**config.mk**
```make
export PLATFORM = asap7
export DESIGN_NAME = sec_decoder_locked_pipe_flat
export DESIGN_NICKNAME = d
export VERILOG_FILES = /design/src/rtl/sec_decoder_locked_pipe_if.sv /design/src/rtl/sec_decoder_locked_pipe.sv /design/src/flat_wrapper.sv
export SDC_FILE = /design/constraint.sdc
export NUM_CORES = 1
export LEC_CHECK = 0
export BUFFER_PORTS_ARGS = -buffer_cell BUFx2_ASAP7_75t_R
export CAP_MARGIN = 20
export CORE_MARGIN = 0.75
export CORE_UTILIZATION = 59
export CORNER = TC
export CTS_CLUSTER_DIAMETER = 20
export DETAILED_ROUTE_END_ITERATION = 10
export GPL_ROUTABILITY_DRIVEN = 0
export PLACE_DENSITY = 0.83
export SETUP_SLACK_MARGIN = 5.0
export SYNTH_ARGS = -nofsm -noshare
export SYNTH_HDL_FRONTEND = slang
export SYNTH_SLANG_ARGS = --single-unit
```
**constraint.sdc**
```tcl
# times in ps, capacitances in fF
create_clock -name clk -period 470 [get_ports clk]
set_input_delay 47 -clock clk [delete_from_list [all_inputs] [get_ports clk]]
set_output_delay 47 -clock clk [all_outputs]
set_load 2 [all_outputs]
```
**src/rtl/sec_decoder_locked_pipe_if.sv**
```systemverilog
// Streaming bus for sec_decoder_locked_pipe: input word handshake with
// received data/check bits, and output handshake with corrected data,
// effective syndrome and error classification flags.
interface sec_decoder_locked_pipe_if #(
    parameter int DATA_W = 32,
    parameter int CHK_W  = 6
) ();
    logic              in_valid;
    logic              in_ready;
    logic [DATA_W-1:0] in_data;
    logic [CHK_W-1:0]  in_chk;
    logic              out_valid;
    logic              out_ready;
    logic [DATA_W-1:0] out_data;
    logic [CHK_W-1:0]  out_syn;
    logic              out_corr;
    logic              out_uncorr;

    modport master (
        output in_valid, in_data, in_chk, out_ready,
        input  in_ready, out_valid, out_data, out_syn, out_corr, out_uncorr
    );

    modport slave (
        input  in_valid, in_data, in_chk, out_ready,
        output in_ready, out_valid, out_data, out_syn, out_corr, out_uncorr
    );
endinterface

```
**src/rtl/sec_decoder_locked_pipe.sv**
```systemverilog
// Key-locked SEC Hamming decoder, 2-stage valid/ready pipeline.
// A serially loaded key is XOR-compared against KEY_GOLD; any difference
// scrambles the syndrome and the output data.
// Optional feature macro: SEC_ERR_CNT_EN enables the saturating
// corrected/uncorrectable word counters (tied to zero otherwise).
module sec_decoder_locked_pipe #(
    parameter int                DATA_W   = 32,
    parameter int                CHK_W    = 6,
    parameter logic [DATA_W-1:0] KEY_GOLD = 32'hA5C3_0F96,
    parameter int                CNT_W    = 16
) (
    input  logic                   clk,
    input  logic                   rst,
    input  logic                   key_sin,
    input  logic                   key_shift,
    input  logic                   key_lock,
    output logic                   key_locked,
    sec_decoder_locked_pipe_if.slave bus,
    input  logic                   clr_cnt,
    output logic [CNT_W-1:0]       corr_cnt,
    output logic [CNT_W-1:0]       uncorr_cnt
);

    // Column codes: ascending CHK_W-bit values >= 3 that are not powers of two.
    function automatic logic [DATA_W*CHK_W-1:0] buildTable();
        logic [DATA_W*CHK_W-1:0] t;
        int n;
        t = '0;
        n = 32'sd0;
        for (int v = 32'sd3; v < (32'sd1 << CHK_W); v++) begin
            if (((v & (v - 32'sd1)) != 32'sd0) && (n < DATA_W)) begin
                t[n*CHK_W +: CHK_W] = v[CHK_W-1:0];
                n = n + 32'sd1;
            end
        end
        return t;
    endfunction

    localparam logic [DATA_W*CHK_W-1:0] H_TABLE = buildTable();

    // Check bits of a data word: XOR of the column codes of all set bits.
    function automatic logic [CHK_W-1:0] calcChk(input logic [DATA_W-1:0] d);
        logic [CHK_W-1:0] c;
        c = '0;
        for (int i = 0; i < DATA_W; i++) begin
            c = c ^ ({CHK_W{d[i]}} & H_TABLE[i*CHK_W +: CHK_W]);
        end
        return c;
    endfunction

    logic [DATA_W-1:0] keyReg;
    logic              keyLockedR;
    logic [DATA_W-1:0] mask;
    logic              en;

    logic              s1Valid;
    logic [DATA_W-1:0] s1Data;
    logic [CHK_W-1:0]  s1Syn;
    logic [DATA_W-1:0] s1Mask;

    logic [DATA_W-1:0] flip;
    logic              isCorr;
    logic              isUncorr;

    logic              outValidR;
    logic [DATA_W-1:0] outDataR;
    logic [CHK_W-1:0]  outSynR;
    logic              outCorrR;
    logic              outUncorrR;

    assign mask          = keyReg ^ KEY_GOLD;
    assign en            = !outValidR || bus.out_ready;
    assign bus.in_ready  = en;
    assign bus.out_valid = outValidR;
    assign bus.out_data  = outDataR;
    assign bus.out_syn   = outSynR;
    assign bus.out_corr  = outCorrR;
    assign bus.out_uncorr = outUncorrR;
    assign key_locked    = keyLockedR;

    // Serial key register; lock uses the pre-edge state so a same-cycle shift still lands.
    always_ff @(posedge clk or posedge rst) begin
        if (rst) begin
            keyReg     <= '0;
            keyLockedR <= 1'b0;
        end else begin
            if (key_shift && !keyLockedR) begin
                keyReg <= {keyReg[DATA_W-2:0], key_sin};
            end
            if (key_lock) begin
                keyLockedR <= 1'b1;
            end
        end
    end

    // Stage 1: capture the word with its key-adjusted syndrome and the mask in force.
    always_ff @(posedge clk or posedge rst) begin
        if (rst) begin
            s1Valid <= 1'b0;
            s1Data  <= '0;
            s1Syn   <= '0;
            s1Mask  <= '0;
        end else if (en) begin
            s1Valid <= bus.in_valid;
            s1Data  <= bus.in_data;
            s1Syn   <= calcChk(bus.in_data) ^ bus.in_chk ^ mask[CHK_W-1:0];
            s1Mask  <= mask;
        end
    end

    // Syndrome decode: locate a data-bit error or classify check-bit / uncorrectable.
    always_comb begin
        flip     = '0;
        isCorr   = 1'b0;
        isUncorr = 1'b0;
        for (int i = 0; i < DATA_W; i++) begin
            flip[i] = (s1Syn == H_TABLE[i*CHK_W +: CHK_W]);
        end
        if (s1Syn == '0) begin
            isCorr   = 1'b0;
            isUncorr = 1'b0;
        end else if (|flip) begin
            isCorr = 1'b1;
        end else if ((s1Syn & (s1Syn - {{(CHK_W-1){1'b0}}, 1'b1})) == '0) begin
            isCorr = 1'b1;
        end else begin
            isUncorr = 1'b1;
        end
    end

    // Stage 2: registered outputs, held while the consumer stalls.
    always_ff @(posedge clk or posedge rst) begin
        if (rst) begin
            outValidR  <= 1'b0;
            outDataR   <= '0;
            outSynR    <= '0;
            outCorrR   <= 1'b0;
            outUncorrR <= 1'b0;
        end else if (en) begin
            outValidR  <= s1Valid;
            outDataR   <= s1Data ^ flip ^ s1Mask;
            outSynR    <= s1Syn;
            outCorrR   <= s1Valid && isCorr;
            outUncorrR <= s1Valid && isUncorr;
        end
    end

`ifdef SEC_ERR_CNT_EN
    logic [CNT_W-1:0] corrCntR;
    logic [CNT_W-1:0] uncorrCntR;
    logic             fire;

    assign fire       = outValidR && bus.out_ready;
    assign corr_cnt   = corrCntR;
    assign uncorr_cnt = uncorrCntR;

    // Saturating error counters; clear has priority over a same-cycle increment.
    always_ff @(posedge clk or posedge rst) begin
        if (rst) begin
            corrCntR   <= '0;
            uncorrCntR <= '0;
        end else if (clr_cnt) begin
            corrCntR   <= '0;
            uncorrCntR <= '0;
        end else if (fire) begin
            if (outCorrR && (corrCntR != {CNT_W{1'b1}})) begin
                corrCntR <= corrCntR + {{(CNT_W-1){1'b0}}, 1'b1};
            end
            if (outUncorrR && (uncorrCntR != {CNT_W{1'b1}})) begin
                uncorrCntR <= uncorrCntR + {{(CNT_W-1){1'b0}}, 1'b1};
            end
        end
    end
`else
    logic unusedClr;

    assign unusedClr  = clr_cnt;
    assign corr_cnt   = '0;
    assign uncorr_cnt = '0;
`endif

endmodule
```
**src/flat_wrapper.sv**
```systemverilog
// flat-port wrapper written by rule: the top's interface ports become plain ports
module sec_decoder_locked_pipe_flat 
#(
    parameter int                DATA_W   = 32,
    parameter int                CHK_W    = 6,
    parameter logic [DATA_W-1:0] KEY_GOLD = 32'hA5C3_0F96,
    parameter int                CNT_W    = 16
)
  (clk, rst, key_sin, key_shift, key_lock, key_locked, clr_cnt, corr_cnt, uncorr_cnt, bus_in_valid, bus_in_data, bus_in_chk, bus_out_ready, bus_in_ready, bus_out_valid, bus_out_data, bus_out_syn, bus_out_corr, bus_out_uncorr);
  sec_decoder_locked_pipe_if #(.DATA_W(DATA_W), .CHK_W(CHK_W)) bus_i ();
  input  logic clk;
  input  logic rst;
  input  logic key_sin;
  input  logic key_shift;
  input  logic key_lock;
  output logic key_locked;
  input  logic clr_cnt;
  output logic [CNT_W-1:0] corr_cnt;
  output logic [CNT_W-1:0] uncorr_cnt;
  input wire logic [$bits(bus_i.in_valid)-1:0] bus_in_valid;
  input wire logic [$bits(bus_i.in_data)-1:0] bus_in_data;
  input wire logic [$bits(bus_i.in_chk)-1:0] bus_in_chk;
  input wire logic [$bits(bus_i.out_ready)-1:0] bus_out_ready;
  output wire logic [$bits(bus_i.in_ready)-1:0] bus_in_ready;
  output wire logic [$bits(bus_i.out_valid)-1:0] bus_out_valid;
  output wire logic [$bits(bus_i.out_data)-1:0] bus_out_data;
  output wire logic [$bits(bus_i.out_syn)-1:0] bus_out_syn;
  output wire logic [$bits(bus_i.out_corr)-1:0] bus_out_corr;
  output wire logic [$bits(bus_i.out_uncorr)-1:0] bus_out_uncorr;
  assign bus_i.in_valid = bus_in_valid;
  assign bus_i.in_data = bus_in_data;
  assign bus_i.in_chk = bus_in_chk;
  assign bus_i.out_ready = bus_out_ready;
  assign bus_in_ready = bus_i.in_ready;
  assign bus_out_valid = bus_i.out_valid;
  assign bus_out_data = bus_i.out_data;
  assign bus_out_syn = bus_i.out_syn;
  assign bus_out_corr = bus_i.out_corr;
  assign bus_out_uncorr = bus_i.out_uncorr;
  sec_decoder_locked_pipe #(.DATA_W(DATA_W), .CHK_W(CHK_W), .KEY_GOLD(KEY_GOLD), .CNT_W(CNT_W)) u_core (.clk(clk), .rst(rst), .key_sin(key_sin), .key_shift(key_shift), .key_lock(key_lock), .key_locked(key_locked), .bus(bus_i), .clr_cnt(clr_cnt), .corr_cnt(corr_cnt), .uncorr_cnt(uncorr_cnt));
endmodule
```
==> results of run 1 <==
layer usage:
layer,routed length (µm),share of wire,vias up,GRT usage
M4,216,0.11,89,0.0290
M5,65,0.032,0,0.0321
M6,0,0,0,0
M7,0,0,-,0
M2,686,0.34,3944,0.242
M3,1060,0.52,484,0.219
M1,-,-,2596,-
flip-flops by register name, summed over array words and instances, names as in the netlist:
register / cells
u_core.bus.out_data: 32
u_core.bus.out_corr: 1
u_core.bus.out_syn: 6
u_core.s1Syn: 6
u_core.bus.out_valid: 1
u_core.s1Valid: 1
u_core.s1Mask: 32
u_core.key_locked: 1
u_core.bus.out_uncorr: 1
u_core.keyReg: 32
u_core.s1Data: 32
cells in the mapped netlist, drive strengths merged:
library cell and instances:
OA211 2, AO21 87, DFFASRHQN 145, AND4 12
TIELO 1, BUF 71, AND5 1, NOR2 54
NAND2 9, OR4 1, AND3 51, OA21 7
AOI21 48, AND2 60, OAI21 1, OR2 1
INV 50, XOR2 8, TIEHI 1, XNOR2 126
metrics by stage:
stage | setup slack (ps) | instance area [µm²] | hold WS [ps]
after floorplan | 30.4 | 123 | 54.8
after global placement | 174 | 128 | 57.6
after detailed placement | 171 | 128 | 56.9
after CTS | 126 | 136 | 1.44
after global routing | 110 | 136 | 0.0781
final | 104 | 136 | -5.97
final timing paths:
path                                       start                       to  slack (ps)  cells past startpoint
setup / recovery            u_core.bus.out_valid        u_core.s1Data[14]         104                      5
hold / removal                               rst  u_core.bus.out_data[20]          -6                      3
setup reg to reg            u_core.bus.out_valid        u_core.s1Data[14]         104                      5
hold reg to reg            u_core.bus.out_uncorr    u_core.bus.out_uncorr          57                      1
max in group asynchronous                    rst        u_core.s1Mask[31]         342                      4
min in group clk                  bus_in_data[1]         u_core.s1Data[1]           5                      3
critical path: cells and delay by family (launching register included):
kind,cells,cell delay (ps)
flip-flops,1,61
AND/OR/NAND/NOR,2,56
AO/OA/AOI/OAI,1,28
buffers and inverters,2,126
kinds of logic (layout without fill, tap and decap cells):
| logic type | Yosys count | after routing | share of synthesized area |
|---|---|---|---|
| AO/OA/AOI/OAI | 145 | 145 | 0.124 |
| XOR/XNOR | 134 | 134 | 0.191 |
| buffers and inverters | 121 | 211 | 0.0643 |
| flip-flops | 145 | 145 | 0.475 |
| other | 2 | 177 | 0.000756 |
| AND/OR/NAND/NOR | 189 | 189 | 0.145 |
area by class of cell:
type,count,area (µm²),share of cell area
multi-input cells,468,53.2,0.390
repair buffers,131,10.1,0.0740
well taps,102,2.97,0.0218
flip-flops and latches,145,55.0,0.403
clock inverters,7,0.539,0.00396
inverters,50,2.27,0.0167
clock buffers,23,4.56,0.0335
tie cells,177,7.74,0.0568
power breakdown:
part	switching [mW]	total [mW]	internal, mW
sequential	0.0422	0.414	0.372
combinational	0.193	0.380	0.186
clock	0.140	0.345	0.206
total	0.375	1.14	0.764
==> impl_metrics.json, run 1 <==
{
  "final_util": 0.708,
  "grt_max_degree": 89,
  "rsz0062_at_grt": "no",
  "cts-root-buf": "BUFx4",
  "cp.arrival_ps": 442,
  "synthesis.area_um2": 116,
  "yosys_warnings": 1,
  "fillCellCount": 886,
  "crit_path_max_fanout": 86,
  "hp-class": "in2async",
  "cts_setup_buffers": 0,
  "wl_per_cell_um": 1.84,
  "irDropWorstVdd_mv": 3.50,
  "end_kind": "register",
  "worst_pin_slew_ps": 209,
  "cp_common_cell": "NOR2x1",
  "track_usage": 0.106,
  "ys_seq_elements": 145,
  "dp_cells": 1034,
  "holdWs_ps": -5.97,
  "final_cell_mix": "DFFASRHQNx1 (145), TIEHIx1 (145), BUFx2 (126)",
  "critical_path_required_ps": 546,
  "wl_mm": 2.03,
  "cts_tree": "done",
  "clk_pin_slew_ps": 15,
  "tns_ps": 0,
  "cts-resized-gates": 0,
  "total_power_mw": 1.14,
  "viasPerCell": 6.45,
  "clockBufferDepth": 2,
  "relSlewSlack": 0.346,
  "cpPeakStageDelay_ps": 64,
  "cellLeakagePower_nw": 94.0,
  "clk_latency_ps": 84,
  "fmax_mhz": 2730,
  "path_class": "reg2reg",
  "period_minus_slack_ps": 366,
  "die_h_um": 15.5,
  "firstDrtPassIters": 3,
  "cp_slowest_cell": "INVx4",
  "synth_cells": 736,
  "synth_area_per_cell_um2": 0.157,
  "port_buffers": 87,
  "maxCapViolCount": 0,
  "synthDominantCellAreaShare": 0.475,
  "rows": 51,
  "start_util": 0.601,
  "synth.distinct_cells": 24,
  "numCtsBuffers": 17,
  "yosysSeqAreaShare": 0.475,
  "pin_count": 121,
  "diodes": 0,
  "violations": "negative hold slack",
  "path_cells": "NOR2x1 > INVx4 > BUFx24 > NOR2x1 > AO21x1",
  "hpwl_mm": 1.46,
  "drv_slew": 0,
  "drt_iter0_markers": 278,
  "grt_overflow_total": 0,
  "htree_levels": 4,
  "setup-violations-final": 0,
  "grt_first_pass_wirelength_mm": 3.28,
  "core_um2": 193,
  "clock_sinks": 145,
  "ant_nets": 0,
  "power_density_mw_per_mm2": 8360,
  "hold_buffers": 37,
  "drive_gt1_frac": 0.331,
  "post_layout_nonfiller_instances": 1103,
  "status": "finished, violations left",
  "dieArea_um2": 240,
  "final.period_utilization": 0.779,
  "critPathLaunchType": "register",
  "fin_skew_ps": 5.12,
  "die_w_um": 15.5,
  "ys_top_cells_by_area": "DFFASRHQNx1 (48%), XNOR2x2 (12%), AO21x1 (6.3%)",
  "yosysTopAreaCell": "DFFASRHQNx1",
  "syn_to_final_growth_pct": 17.9,
  "drc_errors": 0,
  "finalHoldViolations": 4,
  "vias": 7113,
  "fin_nets": 1036,
  "first_global_vias": 6679
}
(Power assumes the default switching activity.)
==> run 2: changes to the inputs <==
- ABC_AREA: not set -> 1
- CORE_UTILIZATION: 59 -> 53
- PLACE_DENSITY: 0.83 -> 0.78
- clock period: 470 -> 295 ps (I/O delays scaled with it)
==> run 2 against run 1 <==
Net effect:
- the flow now finishes without violations
- sequential share of layout area down 3.4 points
- sequential power rose by 89%
- synthesized cell count is 12% higher
- clock power rose by 58%
- die area grew 17%
- critical path depth rose by 3
- critical endpoint is now u_core.bus.out_corr
==> impl_metrics.json, run 2 <==
{
  "status": "complete, no violations",
  "clk_latency_ps": 86,
  "synth.distinct_cells": 28,
  "yosys_warnings": 1,
  "vias": 7965,
  "drv_slew": 0,
  "irDropWorstVdd_mv": 5.94,
  "htree_levels": 4,
  "tns_ps": 0,
  "rrSetupSlack_ps": 11,
  "drive_gt1_frac": 0.382,
  "yosysSeqAreaShare": 0.447,
  "start_util": 0.536,
  "ys_seq_elements": 145,
  "wl_per_cell_um": 1.86,
  "grt_max_degree": 65,
  "layout_commonest_cell": "BUFx2",
  "syn_to_final_growth_pct": 21.0,
  "post_layout_nonfiller_instances": 1265,
  "clock_sinks": 145,
  "diodes": 0,
  "cts-root-buf": "BUFx4",
  "drc_errors": 0,
  "pin_count": 121,
  "clockBufferDepth": 2,
  "final_cell_mix": "BUFx2 (166), DFFASRHQNx1 (145), TIEHIx1 (145)",
  "final_util": 0.649,
  "period_minus_slack_ps": 284,
  "yosysTopAreaCell": "DFFASRHQNx1",
  "critical_path_required_ps": 358,
  "worst_pin_slew_ps": 146,
  "numCtsBuffers": 17,
  "synthArstFlopShare": 1.00,
  "power_density_mw_per_mm2": 15700,
  "path_class": "reg2reg",
  "critPathLaunchType": "register",
  "fmax_mhz": 3520,
  "viasPerCell": 6.30,
  "grt_first_pass_wirelength_mm": 3.78,
  "synth.most_common_cell": "DFFASRHQNx1",
  "maxCapViolCount": 0,
  "cp.arrival_ps": 347,
  "ys_top_cells_by_area": "DFFASRHQNx1 (45%), XOR2x2 (16%), AO21x1 (9.0%)",
  "wl_mm": 2.36,
  "relSlewSlack": 0.545,
  "synth_area_per_cell_um2": 0.149,
  "placed_area_um2": 137,
  "synth_common_cells": "DFFASRHQNx1 (145), AO21x1 (127), XOR2x2 (121), NOR2x1 (91), INVx1 (75)",
  "synthesis.area_um2": 123,
  "rows": 56,
  "total_power_mw": 2.33,
  "rsz0062_at_grt": "yes",
  "clk_pin_slew_ps": 18,
  "synthDominantCellAreaShare": 0.447,
  "core_um2": 229,
  "dp_cells": 1145,
  "track_usage": 0.105,
  "ant_nets": 0,
  "firstDrtPassIters": 3,
  "first_global_vias": 7501,
  "fillCellCount": 1139,
  "synth_cells": 825,
  "final_area_um2": 149,
  "crit_path_max_fanout": 8,
  "finalHoldViolations": 0,
  "end_kind": "register",
  "dieArea_um2": 280,
  "die_w_um": 16.7,
  "hpwl_mm": 1.67,
  "port_buffers": 87,
  "setup-violations-final": 0,
  "fin_skew_ps": 6.51,
  "final.period_utilization": 0.962,
  "die_h_um": 16.7,
  "drt_iter0_markers": 207,
  "hp-class": "in2reg",
  "ys.flop_type": "DFFASRHQNx1",
  "cellLeakagePower_nw": 97.6,
  "cts_tree": "done",
  "fin_nets": 1186,
  "grt_overflow_total": 0
}
[run 2: cell count changes in the layout (fill, tap and decap cells not counted), moves of 40 or more]
cell,delta
AO21x1,+44
AOI21x1,-43
BUFx2,+40
XNOR2x2,-69
XOR2x2,+117
[run 2: cell families after synthesis]
logic type	synth area share
other cells	0.000711
buf+inv	0.0738
compound gates	0.122
flops	0.447
simple gates	0.155
xor+xnor	0.201
[run 2: per-stage QoR]
step / hold slack [ps] / setup slack [ps]
final: 2.16 / 11.3
after global routing: 1.03 / 3.41
after CTS: 0.589 / 6.47
after detailed placement: 54.5 / 8.77
after global placement: 54.1 / 12.2
after floorplan: 37.4 / 23.3
[run 2: timing repair]
| action | 4_1_cts | 5_1_grt |
|---|---|---|
| setup buffers | 2 | 5 |
| hold buffers | 76 | 3 |
| resized for setup | 3 | 0 |
| setup endpoints to repair | 1 | 2 |
| gates cloned | 2 | 0 |
| pin swaps | 1 | 2 |
| hold endpoints to repair | 75 | 3 |
[run 2: report_power, final]
group	switching, mW	leakage [nW]	internal [mW]	total (mW)
sequential	0.0894	25.7	0.691	0.781
clock	0.255	7.15	0.289	0.544
combinational	0.489	64.7	0.519	1.01
total	0.833	97.6	1.50	2.33
[run 2: routing by layer]
layer | vias up | track usage | routed length [µm]
M6 | 0 | 0 | 0
M1 | 2967 | - | -
M3 | 505 | 0.224 | 1230
M4 | 105 | 0.0255 | 191
M5 | 0 | 0.0281 | 74
M7 | - | 0 | 0
M2 | 4388 | 0.237 | 859
[run 2: area by class of cell]
class | count | area (µm²) | area share
clock inverters | 13 | 1.46 | 0.00980
clock buffers | 19 | 3.78 | 0.0254
multi-input cells | 526 | 58.9 | 0.396
flip-flops and latches | 145 | 55.0 | 0.369
well taps | 112 | 3.27 | 0.0219
tie cells | 177 | 7.74 | 0.0520
repair inverters | 1 | 0.0583 | 0.000392
repair buffers | 187 | 14.6 | 0.0981
inverters | 85 | 4.05 | 0.0272
[run 2: path summary, 6_finish.rpt]
path	from	depth (start not counted)	end
worst max-delay path	u_core.s1Syn[0]	8	u_core.bus.out_corr
worst min-delay path	bus_out_ready	4	u_core.bus.out_data[14]
worst max register to register	u_core.s1Syn[0]	8	u_core.bus.out_corr
worst min register to register	u_core.s1Mask[3]	1	u_core.s1Mask[3]
max in group asynchronous	rst	6	u_core.s1Mask[9]
min in group asynchronous	rst	5	u_core.bus.out_data[10]
[run 2: critical path, cell delays in order (launching register included)]
cell	delay [ps]
DFFASRHQNx1	85
BUFx3	31
AND2x2	32
OA21x2	27
AND3x1	26
NOR3x1	19
NAND2x1	17
NOR2x1	13
OAI21x1	12
==> run 3: changes to the inputs <==
==> constraint.sdc (replaced) <==
# times in ps, capacitances in fF
create_clock -name clk -period 295 [get_ports clk]
set_input_delay 59 -clock clk [delete_from_list [all_inputs] [get_ports clk]]
set_output_delay 59 -clock clk [all_outputs]
set_load 2 [all_outputs]
==> run 3 against run 2 <==
Net effect:
- global-route usage decreased by 0.86 points
- fmax increased by 0.84%
- register-to-register slack improved by 2 ps
- clock skew decreased by 1.0 ps
- highest routed layer unchanged
- clock power increased by 1%
- critical path depth unchanged
- sequential power about the same
- worst setup slack improved by 2.4 ps
==> impl_metrics.json, run 3 (synthesis results as in run 2) <==
{
  "status": "complete, no violations",
  "die_h_um": 16.7,
  "relSlewSlack": 0.640,
  "critical_path_required_ps": 358,
  "first_global_vias": 6939,
  "startpoint": "u_core.s1Syn[1]",
  "wl_m4_um": 179,
  "syn_to_final_growth_pct": 17.6,
  "grt_max_degree": 65,
  "cp.buffers_inverters": 2,
  "diodes": 0,
  "clk_latency_ps": 84,
  "multi_input_area_um2": 58.9,
  "worst_pin_slew_ps": 115,
  "fmax_mhz": 3550,
  "critPathLaunchType": "register",
  "m2Wirelength_um": 794,
  "clockBufferDepth": 2,
  "die_w_um": 16.7,
  "path_cells": "NOR2x2 > INVx2 > OR3x1 > AND2x2 > AND3x4 > INVx1 > NOR2x1 > OAI21x1",
  "finalHoldViolations": 0,
  "clk_pin_slew_ps": 15,
  "hpwl_mm": 1.67,
  "setup_ws_ps": 13.6,
  "port_buffers": 87,
  "routed.top_layer": "M5",
  "cp.arrival_ps": 345,
  "power_density_mw_per_mm2": 16100,
  "routed-wl-m3_mm": 1.13,
  "numCtsBuffers": 17,
  "setup-violations-final": 0,
  "path_class": "reg2reg",
  "fin_skew_ps": 5.51,
  "fin_nets": 1131,
  "wl_mm": 2.18,
  "firstDrtPassIters": 4,
  "ant_nets": 0,
  "holdWs_ps": 3.97,
  "fillCellCount": 1171,
  "final_cell_mix": "DFFASRHQNx1 (145), TIEHIx1 (145), AO21x1 (127)",
  "htree_levels": 4,
  "rows": 56,
  "crit_path_max_fanout": 8,
  "final.period_utilization": 0.954,
  "crit_family": "simple AND/OR/NAND/NOR gates",
  "wl_per_cell_um": 1.81,
  "rsz0062_at_grt": "yes",
  "tns_ps": 0,
  "pin_count": 121,
  "period_minus_slack_ps": 281,
  "drt_iter0_markers": 176,
  "cp_slowest_cell": "DFFASRHQNx1",
  "grt_overflow_total": 0,
  "dieArea_um2": 280,
  "track_usage": 0.0968,
  "worstHoldStart": "bus_in_data[15]",
  "clock_sinks": 145,
  "drv_slew": 0,
  "hp-class": "in2reg",
  "cellLeakagePower_nw": 94.1,
  "core_um2": 229,
  "irDropWorstVdd_mv": 5.83,
  "regArea_um2": 55.0,
  "end_kind": "register",
  "viasPerCell": 6.23,
  "r2r-start": "u_core.s1Syn[1]",
  "cpPeakStageDelay_ps": 91,
  "maxCapViolCount": 0,
  "grt_first_pass_wirelength_mm": 3.45,
  "cts_tree": "done",
  "drc_errors": 0,
  "cts-root-buf": "BUFx4",
  "start_util": 0.536,
  "pre_cts_ws_ps": 5.89,
  "drive_gt1_frac": 0.349,
  "vias": 7512
}
[run 3: changes by cell type in the layout (fill, tap and decap cells not counted), sizes merged]
cell | previous run | this run
CKINVDC | 1 | 0
INV | 98 | 88
BUF | 206 | 158
[run 3: path summary, 6_finish.rpt]
path / to / slack (ps) / depth (start not counted)
setup / recovery: u_core.bus.out_corr / 14 / 8
hold / removal: u_core.s1Data[15] / 4 / 2
setup reg to reg: u_core.bus.out_corr / 14 / 8
hold reg to reg: u_core.s1Mask[5] / 59 / 1
max in group asynchronous: u_core.s1Mask[8] / 172 / 4
min in group asynchronous: u_core.bus.out_data[29] / 10 / 3
[run 3: through the flow]
stage | power [mW] | instance area [µm²] | std cells | utilization
4_1_cts | 2.31 | 143 | 1192 | 0.625
5_1_grt | 2.39 | 145 | 1206 | 0.630
2_1_floorplan | 1.58 | 131 | 1000 | -
3_3_place_gp | 1.75 | 137 | 1150 | 0.598
3_5_place_dp | 1.76 | 137 | 1150 | 0.598
6_report | 2.32 | 145 | 1206 | 0.630
[run 3: power breakdown]
group	total [mW]	internal, mW	switching (mW)	leakage [nW]
clock network	0.552	0.339	0.212	7.38
logic	0.987	0.508	0.479	61.1
registers	0.783	0.692	0.0909	25.7
[run 3: cell type report]
class / count / share of cell area
tie cells: 177 / 0.0535
clock buffers: 26 / 0.0338
clock inverters: 2 / 0.00121
repair buffers: 132 / 0.0731
flip-flops and latches: 145 / 0.380
multi-input cells: 526 / 0.407
well taps: 112 / 0.0226
repair inverters: 1 / 0.000403
inverters: 85 / 0.0280
[run 3: what timing repair did]
| action | CTS | global route |
|---|---|---|
| gates resized for setup | 2 | 0 |
| setup endpoints to repair | 2 | 2 |
| hold buffers | 11 | 5 |
| setup buffers | 2 | 9 |
| cloned | 1 | 0 |
| hold endpoints to repair | 37 | 5 |
| pin swaps | 1 | 1 |
[run 3: layer usage]
layer	vias up	track usage
M1	2851	-
M2	4173	0.215
M3	396	0.203
M5	0	0.0313
M6	0	0
M4	92	0.0250
M7	-	0
